<file path="src/rtl/i2s_defs.vh">
// Word-format encodings shared by the I2S transmitter and the audio top.
`ifndef I2S_DEFS_VH
`define I2S_DEFS_VH
`define I2S_MODE_PHILIPS 1'b0
`define I2S_MODE_LJ      1'b1
`endif

</file>
<file path="src/rtl/i2s_tx_param_pkg.sv">
// Types and helpers shared by the parameterised I2S transmitter.
`include "i2s_defs.vh"

package i2s_tx_param_pkg;

  typedef enum logic {
    MODE_PHILIPS = `I2S_MODE_PHILIPS,
    MODE_LJ      = `I2S_MODE_LJ
  } i2s_mode_e;

  // Left-justified loads with the frame's first bit, Philips one bit later.
  function automatic logic load_due(input i2s_mode_e m, input logic at_bit0, input logic at_bit1);
    logic due;
    case (m)
      MODE_LJ:      due = at_bit0;
      MODE_PHILIPS: due = at_bit1;
      default:      due = 1'b0;
    endcase
    return due;
  endfunction

endpackage

</file>
<file path="src/rtl/i2s_tx_param_sample_fifo.sv">
// Synchronous FIFO of stereo sample pairs with registered occupancy.
module sample_fifo #(
  parameter int WIDTH = 32,
  parameter int DEPTH = 4
) (
  input  logic                     clk,
  input  logic                     reset,
  input  logic                     push,
  input  logic                     pop,
  input  logic [WIDTH-1:0]         din,
  output logic [WIDTH-1:0]         dout,
  output logic [$clog2(DEPTH):0]   level
);

  localparam int PTR_W = $clog2(DEPTH);
  localparam int LVL_W = PTR_W + 1;

  logic [WIDTH-1:0] mem_r [DEPTH];
  logic [PTR_W-1:0] wr_ptr_r;
  logic [PTR_W-1:0] rd_ptr_r;
  logic [LVL_W-1:0] level_r;
  logic [LVL_W-1:0] level_nxt_s;
  logic             push_s;
  logic             pop_s;

  assign push_s = push && (level_r != LVL_W'(DEPTH));
  assign pop_s  = pop && (level_r != '0);
  assign dout   = mem_r[rd_ptr_r];
  assign level  = level_r;

  // Occupancy after this cycle's accepted push and/or pop.
  always_comb begin
    level_nxt_s = level_r;
    case ({push_s, pop_s})
      2'b10:   level_nxt_s = level_r + LVL_W'(1);
      2'b01:   level_nxt_s = level_r - LVL_W'(1);
      default: level_nxt_s = level_r;
    endcase
  end

  // Pointers and level.
  always_ff @(posedge clk or posedge reset) begin
    if (reset) begin
      wr_ptr_r <= '0;
      rd_ptr_r <= '0;
      level_r  <= '0;
    end else begin
      if (push_s) wr_ptr_r <= wr_ptr_r + PTR_W'(1);
      if (pop_s)  rd_ptr_r <= rd_ptr_r + PTR_W'(1);
      level_r <= level_nxt_s;
    end
  end

  // Storage array.
  always_ff @(posedge clk) begin
    if (push_s) mem_r[wr_ptr_r] <= din;
  end

endmodule

</file>
<file path="src/rtl/i2s_tx_param.sv">
// Parameterised I2S / left-justified serial transmitter fed from a sample FIFO.
`include "i2s_defs.vh"

module i2s_tx_param
  import i2s_tx_param_pkg::*;
#(
  parameter int SAMPLE_W   = 16,
  parameter int SLOT_W     = 16,
  parameter int BCLK_DIV   = 64,
  parameter int FIFO_DEPTH = 4
) (
  input  logic                          clk,
  input  logic                          reset,
  input  logic                          enable,
  input  logic                          mode,
  input  logic [SAMPLE_W-1:0]           sample_l,
  input  logic [SAMPLE_W-1:0]           sample_r,
  input  logic                          sample_valid,
  output logic                          sample_ready,
  output logic                          bclk,
  output logic                          lrclk,
  output logic                          sdata,
  output logic                          underrun,
  output logic [$clog2(FIFO_DEPTH):0]   fifo_level
);

  localparam int LVL_W = $clog2(FIFO_DEPTH) + 1;
  localparam int DIV_W = $clog2(BCLK_DIV);
  localparam int FRM_W = 2 * SLOT_W;
  localparam int BIT_W = $clog2(FRM_W);
  localparam logic [DIV_W-1:0] DIV_LAST = DIV_W'(BCLK_DIV - 1);
  localparam logic [DIV_W-1:0] DIV_HALF = DIV_W'(BCLK_DIV / 2);
  localparam logic [BIT_W-1:0] BIT_LAST = BIT_W'(FRM_W - 1);

  logic [DIV_W-1:0]      div_cnt_r, div_nxt_s;
  logic [BIT_W-1:0]      bit_cnt_r, bit_nxt_s;
  logic [FRM_W-1:0]      shreg_r, frame_s;
  logic [2*SAMPLE_W-1:0] head_s;
  logic                  running_r, bclk_r, lrclk_r, sdata_r, underrun_r;
  i2s_mode_e             mode_r, load_mode_s;
  logic                  start_s, wrap_s, event_s, load_s, push_s, pop_s, empty_s;

  assign sample_ready = (fifo_level < LVL_W'(FIFO_DEPTH));
  assign push_s       = sample_valid && sample_ready;
  assign empty_s      = (fifo_level == '0);
  assign pop_s        = load_s && !empty_s;
  assign bclk         = bclk_r;
  assign lrclk        = lrclk_r;
  assign sdata        = sdata_r;
  assign underrun     = underrun_r;

  sample_fifo #(
    .WIDTH (2 * SAMPLE_W),
    .DEPTH (FIFO_DEPTH)
  ) u_fifo (
    .clk   (clk),
    .reset (reset),
    .push  (push_s),
    .pop   (pop_s),
    .din   ({sample_l, sample_r}),
    .dout  (head_s),
    .level (fifo_level)
  );

  // Divider and bit counter; the first enabled cycle acts as the bit-0 event.
  always_comb begin
    div_nxt_s = '0;
    bit_nxt_s = '0;
    start_s   = 1'b0;
    wrap_s    = 1'b0;
    if (enable) begin
      if (!running_r) begin
        start_s = 1'b1;
      end else if (div_cnt_r == DIV_LAST) begin
        wrap_s = 1'b1;
        if (bit_cnt_r == BIT_LAST) begin
          bit_nxt_s = '0;
        end else begin
          bit_nxt_s = bit_cnt_r + BIT_W'(1);
        end
      end else begin
        div_nxt_s = div_cnt_r + DIV_W'(1);
        bit_nxt_s = bit_cnt_r;
      end
    end else begin
      div_nxt_s = '0;
    end
  end

  // Mode is taken fresh only at a frame start; mid-frame the latched copy rules.
  always_comb begin
    event_s     = start_s || wrap_s;
    load_mode_s = mode_r;
    if (event_s && (bit_nxt_s == '0)) begin
      load_mode_s = i2s_mode_e'(mode);
    end else begin
      load_mode_s = mode_r;
    end
    load_s  = event_s && load_due(load_mode_s, bit_nxt_s == '0, bit_nxt_s == BIT_W'(1));
    frame_s = '0;
    if (!empty_s) begin
      frame_s[FRM_W-1  -: SAMPLE_W] = head_s[2*SAMPLE_W-1 -: SAMPLE_W];
      frame_s[SLOT_W-1 -: SAMPLE_W] = head_s[SAMPLE_W-1:0];
    end else begin
      frame_s = '0;
    end
  end

  // Serial engine state and registered outputs.
  always_ff @(posedge clk or posedge reset) begin
    if (reset) begin
      div_cnt_r  <= '0;
      bit_cnt_r  <= '0;
      shreg_r    <= '0;
      running_r  <= 1'b0;
      mode_r     <= MODE_PHILIPS;
      bclk_r     <= 1'b0;
      lrclk_r    <= 1'b0;
      sdata_r    <= 1'b0;
      underrun_r <= 1'b0;
    end else if (!enable) begin
      div_cnt_r  <= '0;
      bit_cnt_r  <= '0;
      shreg_r    <= '0;
      running_r  <= 1'b0;
      bclk_r     <= 1'b0;
      lrclk_r    <= 1'b0;
      sdata_r    <= 1'b0;
      underrun_r <= 1'b0;
    end else begin
      running_r  <= 1'b1;
      div_cnt_r  <= div_nxt_s;
      bit_cnt_r  <= bit_nxt_s;
      bclk_r     <= (div_nxt_s >= DIV_HALF);
      underrun_r <= load_s && empty_s;
      if (event_s) begin
        mode_r  <= load_mode_s;
        lrclk_r <= (bit_nxt_s >= BIT_W'(SLOT_W));
        if (load_s) begin
          sdata_r <= frame_s[FRM_W-1];
          shreg_r <= frame_s << 1;
        end else begin
          sdata_r <= shreg_r[FRM_W-1];
          shreg_r <= shreg_r << 1;
        end
      end
    end
  end

endmodule

</file>
<file path="config.mk">
export PLATFORM = asap7
export DESIGN_NAME = i2s_tx_param
export DESIGN_NICKNAME = d
export VERILOG_FILES = /design/src/rtl/i2s_tx_param_pkg.sv /design/src/rtl/i2s_tx_param_sample_fifo.sv /design/src/rtl/i2s_tx_param.sv
export VERILOG_INCLUDE_DIRS = /design/src /design/src/rtl
export SDC_FILE = /design/constraint.sdc
export NUM_CORES = 1
export LEC_CHECK = 0
export ABC_AREA = 0
export BUFFER_PORTS_ARGS = -buffer_cell BUFx2_ASAP7_75t_R
export CELL_PAD_IN_SITES_DETAIL_PLACEMENT = 0
export CELL_PAD_IN_SITES_GLOBAL_PLACEMENT = 1
export CORE_MARGIN = 0.75
export CORE_UTILIZATION = 45
export CORNER = TC
export CTS_CLUSTER_DIAMETER = 10
export CTS_CLUSTER_SIZE = 25
export DETAILED_ROUTE_END_ITERATION = 8
export PLACE_DENSITY_LB_ADDON = 0.1
export SYNTH_ARGS = -nofsm -noshare
export SYNTH_HDL_FRONTEND = slang
export SYNTH_HIERARCHICAL = 1
export SYNTH_MINIMUM_KEEP_SIZE = 0
export SYNTH_SLANG_ARGS = --single-unit
export TNS_END_PERCENT = 100
</file>
<file path="constraint.sdc">
# times in ps, capacitances in fF
create_clock -name clk -period 1020 [get_ports clk]
set_clock_uncertainty 20 [all_clocks]
set_input_delay 153 -clock clk [delete_from_list [all_inputs] [get_ports clk]]
set_output_delay 153 -clock clk [all_outputs]
set_load 5 [all_outputs]
</file>
---- Yosys cells after proc, flatten, opt, wreduce, memory -nomap -nowiden ----
Memory sizes are Yosys's and may differ from the RTL's.
Index checks and enable logic that the tools add are counted.
W data, S select, Z words.
word-level totals
  flip-flop bits (word level) ............. 56
  memory bits (writable) .................. 128
  input bits .............................. 37
  output and inout bits ................... 8
  logic and storage cells ................. 75
  memories kept ........................... 1
memory list
  memory        depth  bits a word  read ports  clocked after Yosys merged registers in  wr ports  RTL line                        text
  u_fifo.mem_r  4      32           1           0                                        1         i2s_tx_param_sample_fifo.sv:18  logic [WIDTH-1:0] mem_r [DEPTH];
cells by class
  add/sub/neg operators ................... 6
  magnitude comparators ................... 3
  equality and inequality tests ........... 7
  muxes and demuxes ....................... 31
  bitwise logic cells ..................... 1
  reduce and logical (&&, ||, !) cells .... 14
operator list
  kind                   count
  $mux W32               4
  $mux W5                5
  $mux W6                4
  $mux W1                16
  $logic_and A1 B1 Y1    7
  $add A6 B1 Y6 const B  1
  $eq A6 B6 Y1 const B   1
  $ge A6 B6 Y1 const B   1
  $pmux W3 S2            1
  $add A5 B1 Y5 const B  1
  $eq A5 B1 Y1 const B   1
  $eq A5 B5 Y1 const B   1
  $ge A5 B5 Y1 const B   1
  $logic_not A5 Y1       1
  $add A2 B1 Y2 const B  2
  $add A3 B1 Y3 const B  1
  $logic_not A3 Y1       1
  $lt A3 B3 Y1 const B   1
  $ne A3 B3 Y1 const B   1
  $reduce_bool A3 Y1     1
  $sub A3 B1 Y3 const B  1
  $eq A2 B1 Y1 const B   1
  $eq A2 B2 Y1 const B   1
  $ne A2 B1 Y1 const B   1
  other kinds (6)        6

---- Depth between registers and ports, before layout ----
Gate-level depths: netlist of the first run.
  depth after elaboration ................. 15
  mapped depth ............................ 13
  gate-level depth less buffers ........... 9

---- Cells and area by module ----
Netlist of the first run, hierarchy kept.
modules (own cells, without submodules)
  module        times used  cells an instance  area an instance (µm²)  sequential area each (µm²)
  sample_fifo   1           674                91.854                  39.978
  i2s_tx_param  1           269                39.220                  17.817

---- Least setup slack after synthesis of the first run ----
No wires, ideal clock.
  path type ............................... in2reg
  from .................................... in enable
  to ...................................... reg u_fifo.level_r[1], in the netlist u_fifo/level[1]
  library setup time ...................... 8.7 ps
  arrival time ............................ 445.5 ps
  required time ........................... 991.3 ps
  path slack .............................. 545.8 ps
  cell stages on the path ................. 11
  path buffers ............................ 2
  cells stage by stage .................... INVx1 > OR5x1 > OA211x2 > BUFx6f > NOR2x2 > BUFx2 > AND2x2 > INVx1 > OR3x1 > OA211x2 > OR3x1
between the ends
  cells in the longest elaborated chain, start to end .. 11
  elaborated cells on any way between the ends .. 17
  those cells by class .................... eq/ne: 3; mux: 6; bitwise: 1; reduce/logical: 7
ends and longest elaborated chain
  item                                                    RTL line                                                    text
  start, declared                                         i2s_tx_param.sv:14                                          input logic enable,
  $mux W5 or $mux W1 (tied branches)                      i2s_tx_param.sv:71                                          if (enable) begin
  $logic_not A5 Y1 or $logic_or A1 B1 Y1 (tied branches)  i2s_tx_param.sv:94, i2s_tx_param.sv:99, i2s_tx_param.sv:92
  $logic_and A1 B1 Y1                                     i2s_tx_param.sv:94                                          if (event_s && (bit_nxt_s == '0)) begin
  $mux W1                                                 i2s_tx_param.sv:94
  $not A1 Y1                                              i2s_tx_param_pkg.sv:14                                      case (m)
  $pmux W1 S2                                             i2s_tx_param_pkg.sv:14
  $logic_and A1 B1 Y1 (*)                                 i2s_tx_param.sv:99                                          load_s = event_s && load_due(load_mode_s, bit_nxt_s == '0, bit_nxt_s == BIT_W'(1));
  $logic_and A1 B1 Y1 (*)                                 i2s_tx_param.sv:46                                          assign pop_s = load_s && !empty_s;
  net pop_s                                               i2s_tx_param.sv:41                                          logic start_s, wrap_s, event_s, load_s, push_s, pop_s, empty_s;
  $logic_and A1 B1 Y1 (*)                                 i2s_tx_param_sample_fifo.sv:27                              assign pop_s = pop && (level_r != '0);
  $eq A2 B1 Y1 or $eq A2 B2 Y1 (tied branches)            i2s_tx_param_sample_fifo.sv:34                              case ({push_s, pop_s})
  $pmux W3 S2 or $reduce_bool A2 Y1 (tied branches)       --
  end signal, assigned                                    i2s_tx_param_sample_fifo.sv:50                              level_r <= level_nxt_s;
  end, declared                                           i2s_tx_param_sample_fifo.sv:21                              logic [LVL_W-1:0] level_r;
The timed path passes the listed nets; every way through them passes the cells marked *.
A chain may end at the register's enable or synchronous reset.

---- Final worst setup path of the first run ----
  from .................................... reg div_cnt_r[0]
  to ...................................... reg u_fifo.level_r[1], in the netlist u_fifo/level[1]
between the ends
  cells in the longest elaborated chain, start to end .. 14
  elaborated cells on any way between the ends .. 21
  those cells by class .................... eq/ne: 4; mux: 9; bitwise: 1; reduce/logical: 7
ends and longest elaborated chain
  item                                                    RTL line                                                    text
  start, declared                                         i2s_tx_param.sv:35                                          logic [DIV_W-1:0] div_cnt_r, div_nxt_s;
  start signal, assigned                                  i2s_tx_param.sv:132                                         div_cnt_r <= div_nxt_s;
  $eq A6 B6 Y1 (*)                                        i2s_tx_param.sv:74                                          end else if (div_cnt_r == DIV_LAST) begin
  $mux W5 or $mux W1 (tied branches)                      i2s_tx_param.sv:74
  $mux W5 or $mux W1 (tied branches)                      i2s_tx_param.sv:72                                          if (!running_r) begin
  $mux W5 or $mux W1 (tied branches)                      i2s_tx_param.sv:71
  $logic_not A5 Y1 or $logic_or A1 B1 Y1 (tied branches)  i2s_tx_param.sv:94, i2s_tx_param.sv:99, i2s_tx_param.sv:92
  $logic_and A1 B1 Y1                                     i2s_tx_param.sv:94
  $mux W1                                                 i2s_tx_param.sv:94
  $not A1 Y1                                              i2s_tx_param_pkg.sv:14
  $pmux W1 S2                                             i2s_tx_param_pkg.sv:14
  $logic_and A1 B1 Y1 (*)                                 i2s_tx_param.sv:99
  $logic_and A1 B1 Y1 (*)                                 i2s_tx_param.sv:46
  net pop_s                                               i2s_tx_param.sv:41
  $logic_and A1 B1 Y1 (*)                                 i2s_tx_param_sample_fifo.sv:27
  $eq A2 B1 Y1 or $eq A2 B2 Y1 (tied branches)            i2s_tx_param_sample_fifo.sv:34
  $pmux W3 S2 or $reduce_bool A2 Y1 (tied branches)       --
Marks and branches as above.

==> impl_metrics.yaml, run 1 <==
placed_design:
  placed_cells: 1089
  io_buffers: 44
  placed_area_um2: 131.0
  hpwl_um: 1404
  gp_congestion: 0.5248
timing:
  grt_setup_unrepaired: "false"
  fmax_mhz: 1731
  maxSlewViolCount: 0
  post-route-period-util_pct: 56.64
  setup_viol: 0
  relSlewSlack_pct: 23.93
  period_needed_ps: 577.7
  tightest_slew_ps: 243.4
  setup_tns_ps: 0
  hold_viol_final: 0
  hold_slack_ps: 45.34
detailed_routing:
  first_pass_iters: 5
  wl_m2_um: 1116
  vias: 8098
  wl_m4_um: 140
  wirelength_um: 2403
  detail_route.wl_per_cell_um: 2.144
  wl_m3_um: 1113
  ant_nets: 0
  drc: 0
  viasPerCell: 7.224
  first_iter_violations: 228
power:
  combPwrFrac_pct: 40.7
  seq_power_share_pct: 38.9
  cellPowerDensity_nw_per_um2: 7458
  p_leak_uw: 0.1063
  switching_power_uw: 339.6
  swShare_pct: 33.11
  fin_total_pwr_uw: 1025
  internal_power_uw: 685.7
  clkPwrFrac_pct: 20.3
  peakVddDrop_v: 0.002463
floorplanning:
  io_pins: 45
  initial_utilization_pct: 46.03
  die-area_um2: 344.7
  coreArea_um2: 284.7
  die_w_um: 18.57
  row_count: 62
  die_y_um: 18.57
clock_network:
  clockBufferDepth: 2
  ctsResizeCount: 0
  postCtsHoldBufs: 0
  post-cts-setup-buffers: 0
  cts-buffers-inserted: 17
  cts_root_buf: "BUFx4"
  cts_tree: "done"
  clk_pin_slew_ps: 19
  cts_sinks: 182
  cts_htree_levels: 4
  clk_latency_ps: 89
logic_synthesis:
  synthFlopType: "DFFHQNx1"
  synth-async-reset-ratio_pct: 29.67
  synthTopCellsByArea: "DFFHQNx1, DFFASRHQNx1, AO21x2, NOR2x1, OA211x2"
  ys_seq_area_share_pct: 44.09
  yosysTopAreaCell: "DFFHQNx1"
  netlist_instances: 943
  syn_area_um2: 131.1
  synth-seq-cells: 182
  synth_top_area_share_pct: 28.48
  synth_warnings: 33
  postSynthAreaPerCell_um2: 0.1390
  ys_types: 34
global_routing:
  top_usage_layer: "M2"
  grt_pass1_vias: 7245
  grt_usage_pct: 8.535
  m3_usage_pct: 16.03
  grt_max_degree: 98
  grt_overflow: 0
  m2_usage_pct: 21.99
  grt_pass1_wl_um: 3742
  gr-usage-m4_pct: 1.962
critical_path:
  startpoint_type: "register"
  r2r_slack_ps: 442
  cp.required_ps: 1080
  r2r_cells: 9
  crit_path_end: "u_fifo/level[1]"
  setup.worst_path.start: "div_cnt_r[0]"
  critPathKind: "register to register"
  arrival_ps: 638
  crit_fanout: 33
  r2r-end: "u_fifo/level[1]"
  timing.rr.start: "div_cnt_r[0]"
  crit_path_end_kind: "register"
layout:
  final_cells: 1121
  insertedDiodeCount: 0
  final_common_cell: "DFFHQNx1"
  fin_nets: 1021
  drive_above_1_share_pct: 32.80
  postLayoutCellArea_um2: 137.5
  layout_common_cells: "DFFHQNx1, AO21x2, NOR2x1, INVx1, AND3x1"
  areaGrowthSynthToFinish_pct: 4.894
  final.fill_count: 1572
min_path:
  hold_class: "register to register"
outcome:
  status: "completed"
job:
  maxCapViolCount: 0
-- state kept, by name, summed over array words and instances (netlist names), 2 cells and up --
name,flops
div_cnt_r,5
shreg_r,31
bit_cnt_r,5
u_fifo/mem_r,128
u_fifo/wr_ptr_r,2
u_fifo/rd_ptr_r,2
u_fifo/level,3
-- metrics by stage --
stage	setup WS, ps	utilization, %
after global placement	431.7	46.00
after global routing	428.1	48.28
after CTS	460.3	48.28
after floorplan	545.8	-
final	442.3	48.28
after detailed placement	427.3	46.00
-- worst max-delay path, stage by stage (launching register included) --
cell	delay, ps
DFFASRHQNx1	78
OR5x1	77
OR5x1	54
OA211x2	79
NOR2x2	85
AND2x2	42
INVx1	21
OR3x1	31
OA211x2	35
OR3x1	29
-- cells by family (layout without fill, tap and decap cells) --
family | count (synthesis) | count (layout) | synth area share [%]
other | 2 | 54 | 0.06674
buffers and inverters | 166 | 168 | 10.36
AND/OR/NAND/NOR | 279 | 279 | 19.02
flip-flops | 182 | 182 | 44.09
AO/OA/AOI/OAI | 306 | 306 | 25.48
XOR/XNOR | 8 | 8 | 0.9789
-- Yosys cell counts, drive strengths merged (31+ instances only) --
master,n
AO21,162
DFFHQN,128
NOR2,99
INV,86
BUF,80
AND3,76
OA211,71
DFFASRHQN,54
NAND2,42
AND2,41
AOI21,32
AO221,31
-- worst min-delay path by stage --
| stage | slack, ps | endpoint | depth (start not counted) | startpoint |
|---|---|---|---|---|
| finish | 45 | u_fifo/mem_r[1][0] | 2 | u_fifo/mem_r[1][0] |
| global route | 48 | u_fifo/mem_r[1][0] | 2 | u_fifo/mem_r[1][0] |
| CTS | 45 | u_fifo/mem_r[1][0] | 2 | u_fifo/mem_r[1][0] |
| detailed placement | 45 | u_fifo/mem_r[1][0] | 2 | u_fifo/mem_r[1][0] |
| global placement | 45 | u_fifo/mem_r[1][31] | 2 | u_fifo/mem_r[1][31] |
| floorplan | 43 | u_fifo/mem_r[1][0] | 2 | u_fifo/mem_r[1][0] |
-- cell type report --
| cell class | instances | area, um2 | area share (%) |
|---|---|---|---|
| clock buffer | 27 | 6.036 | 4.390 |
| clock inverter | 5 | 0.4666 | 0.3393 |
| inverter | 86 | 3.805 | 2.768 |
| multi-input combinational | 593 | 59.62 | 43.36 |
| sequential | 182 | 57.80 | 42.04 |
| tap | 124 | 3.616 | 2.630 |
| tie | 54 | 2.362 | 1.718 |
| timing repair buffer | 50 | 3.791 | 2.757 |
-- layer usage --
layer,vias to the layer above,part of all wire [%]
M6,0,0
M1,3246,-
M7,-,0
M4,37,5.8
M2,4473,46
M5,0,1.3
M3,342,46
-- power groups by stage --
stage                     sequential [uW]  clock [uW]  combinational [uW]
after floorplan                       396           0                 416
after global placement                406           0                 418
after detailed placement              406           0                 419
after CTS                             399         211                 420
after global routing                  404         217                 442
final                                 399         209                 418
Power figures use the tool's default switching activity.
==> run 2: changes to the inputs <==
==> constraint.sdc (replaced) <==
# times in ps, capacitances in fF
create_clock -name clk -period 470 [get_ports clk]
set_clock_uncertainty 20 [all_clocks]
set_input_delay 70.5 -clock clk [delete_from_list [all_inputs] [get_ports clk]]
set_output_delay 70.5 -clock clk [all_outputs]
set_load 5 [all_outputs]
==> run 2 against run 1 <==
Global-route usage rose by 0.37 points. Worst setup slack got worse by 410 ps. Wire length is 2.9% higher. Cell area increased by 3.0%. Final cell count grew 4.3%. Non-clock buffer count rose by 48. Via count up 4.8%. First-iteration DRC count fell by 16%. Core utilization up 1.4 points. Register-to-register slack got worse by 410 ps. Sequential power rose by 110%. Clock-buffer cell count down 7.
==> impl_metrics.yaml, run 2 (synthesis results as in run 1) <==
power:
  p_leak_uw: 0.1102
  cellPowerDensity_nw_per_um2: 15530
  peakVddDrop_v: 0.004803
layout:
  areaGrowthSynthToFinish_pct: 8.031
  regMostFlops: "u_fifo/mem_r"
  fin_util_pct: 49.73
  largest_reg_flops: 128
  insertedDiodeCount: 0
  layout_common_cells: "DFFHQNx1, AO21x2, NOR2x1, INVx1, BUFx2"
  final_common_cell: "DFFHQNx1"
  largestRegisters: "u_fifo/mem_r (128), shreg_r (31)"
  fin_nets: 1069
  drive_above_1_share_pct: 35.89
min_path:
  whs_path_depth: 3
  hold_class: "input pin to register"
  hold_end: "u_fifo/mem_r[0][24]"
  hold_start: "sample_l[8]"
clock_network:
  clockBufferDepth: 2
  postCtsHoldBufs: 36
  post-cts-setup-buffers: 0
  cts-buffers-inserted: 17
  ctsResizeCount: 0
  cts_sinks: 182
  cts_htree_levels: 4
  clk_pin_slew_ps: 19
  cts_root_buf: "BUFx4"
  cts_tree: "done"
  clk_latency_ps: 87
global_routing:
  grt_max_degree: 98
  grt_usage_pct: 8.908
  grt_pass1_vias: 7689
  grt_pass1_wl_um: 3913
  grt_overflow: 0
floorplanning:
  initial_utilization_pct: 46.03
  die-area_um2: 344.7
  die_w_um: 18.57
  row_count: 62
  io_pins: 45
  coreArea_um2: 284.7
  die_y_um: 18.57
timing:
  grt_setup_unrepaired: "false"
  period_needed_ps: 440.3
  setup_tns_ps: 0
  maxSlewViolCount: 0
  tightest_slew_ps: 217.2
  setup_viol: 0
  relSlewSlack_pct: 32.13
  post-route-period-util_pct: 93.67
  fmax_mhz: 2271
  hold_viol_final: 0
critical_path:
  arrival_ps: 500
  r2r_cells: 9
  r2r-end: "u_fifo/level[1]"
  startpoint_type: "register"
  crit_path_end_kind: "register"
  r2r_slack_ps: 30
  critPathKind: "register to register"
  timing.rr.start: "div_cnt_r[1]"
  crit_fanout: 9
  cp.required_ps: 529
detailed_routing:
  drc: 0
  first_pass_iters: 4
  wirelength_um: 2473
  viasPerCell: 7.258
  vias: 8485
  first_iter_violations: 192
  ant_nets: 0
  detail_route.wl_per_cell_um: 2.115
placed_design:
  io_buffers: 44
  gp_congestion: 0.5177
  hpwl_um: 1466
job:
  maxCapViolCount: 0
outcome:
  status: "completed"
==> run 2: per-layer routing <==
| metal | wire length (um) | global-route usage [%] | up-vias |
|---|---|---|---|
| M1 | - | - | 3342 |
| M2 | 1165 | 23.48 | 4730 |
| M3 | 1119 | 16.59 | 372 |
| M4 | 159 | 1.939 | 41 |
| M5 | 29 | 1.705 | 0 |
| M6 | 0 | 0 | 0 |
| M7 | 0 | 0 | - |
==> run 2: power by group <==
group	switching [uW]	internal, uW	leakage, uW	total [uW]
logic	445	489	0.0645	933
registers	122	735	0.0374	857
clock network	192	216	0.00830	408
==> run 2: worst max path at each step <==
stage,start,to,slack [ps]
finish,div_cnt_r[1],u_fifo/level[1],30
global placement,div_cnt_r[1],u_fifo/level[1],37
floorplan,div_cnt_r[0],u_fifo/level[1],9
CTS,div_cnt_r[1],u_fifo/level[1],32
detailed placement,div_cnt_r[1],u_fifo/level[1],35
global route,div_cnt_r[1],u_fifo/level[1],21
==> run 2: area by class of cell <==
type	instances	area (um2)
inverter	86	3.805
clock inverter	12	2.085
fill	1505	143.1
clock buffer	20	4.447
timing repair buffer	98	7.873
tie	54	2.362
tap	124	3.616
sequential	182	57.80
multi-input combinational	593	59.62
==> run 2: worst max-delay path, stage by stage, from the launching register on <==
cell and delay (ps):
DFFASRHQNx1 73, OR5x1 77, OR5x1 54, OA211x2 45, NOR2x2 18, AND2x2 29, INVx1 19, OR3x1 31
OA211x2 35, OR3x1 29
==> run 2: through the flow <==
step                area, um2  setup WS [ps]  instances  hold WS [ps]  power [uW]
floorplan               133.3          9.443        995         40.12        1762
global placement        132.4          36.95       1101         45.02        1802
detailed placement      132.4          35.48       1101         45.07        1804
CTS                     141.6          31.87       1169         2.854        2209
global route            141.6          20.76       1169        0.1826        2281
finish                  141.6          29.75       1169         5.940        2199
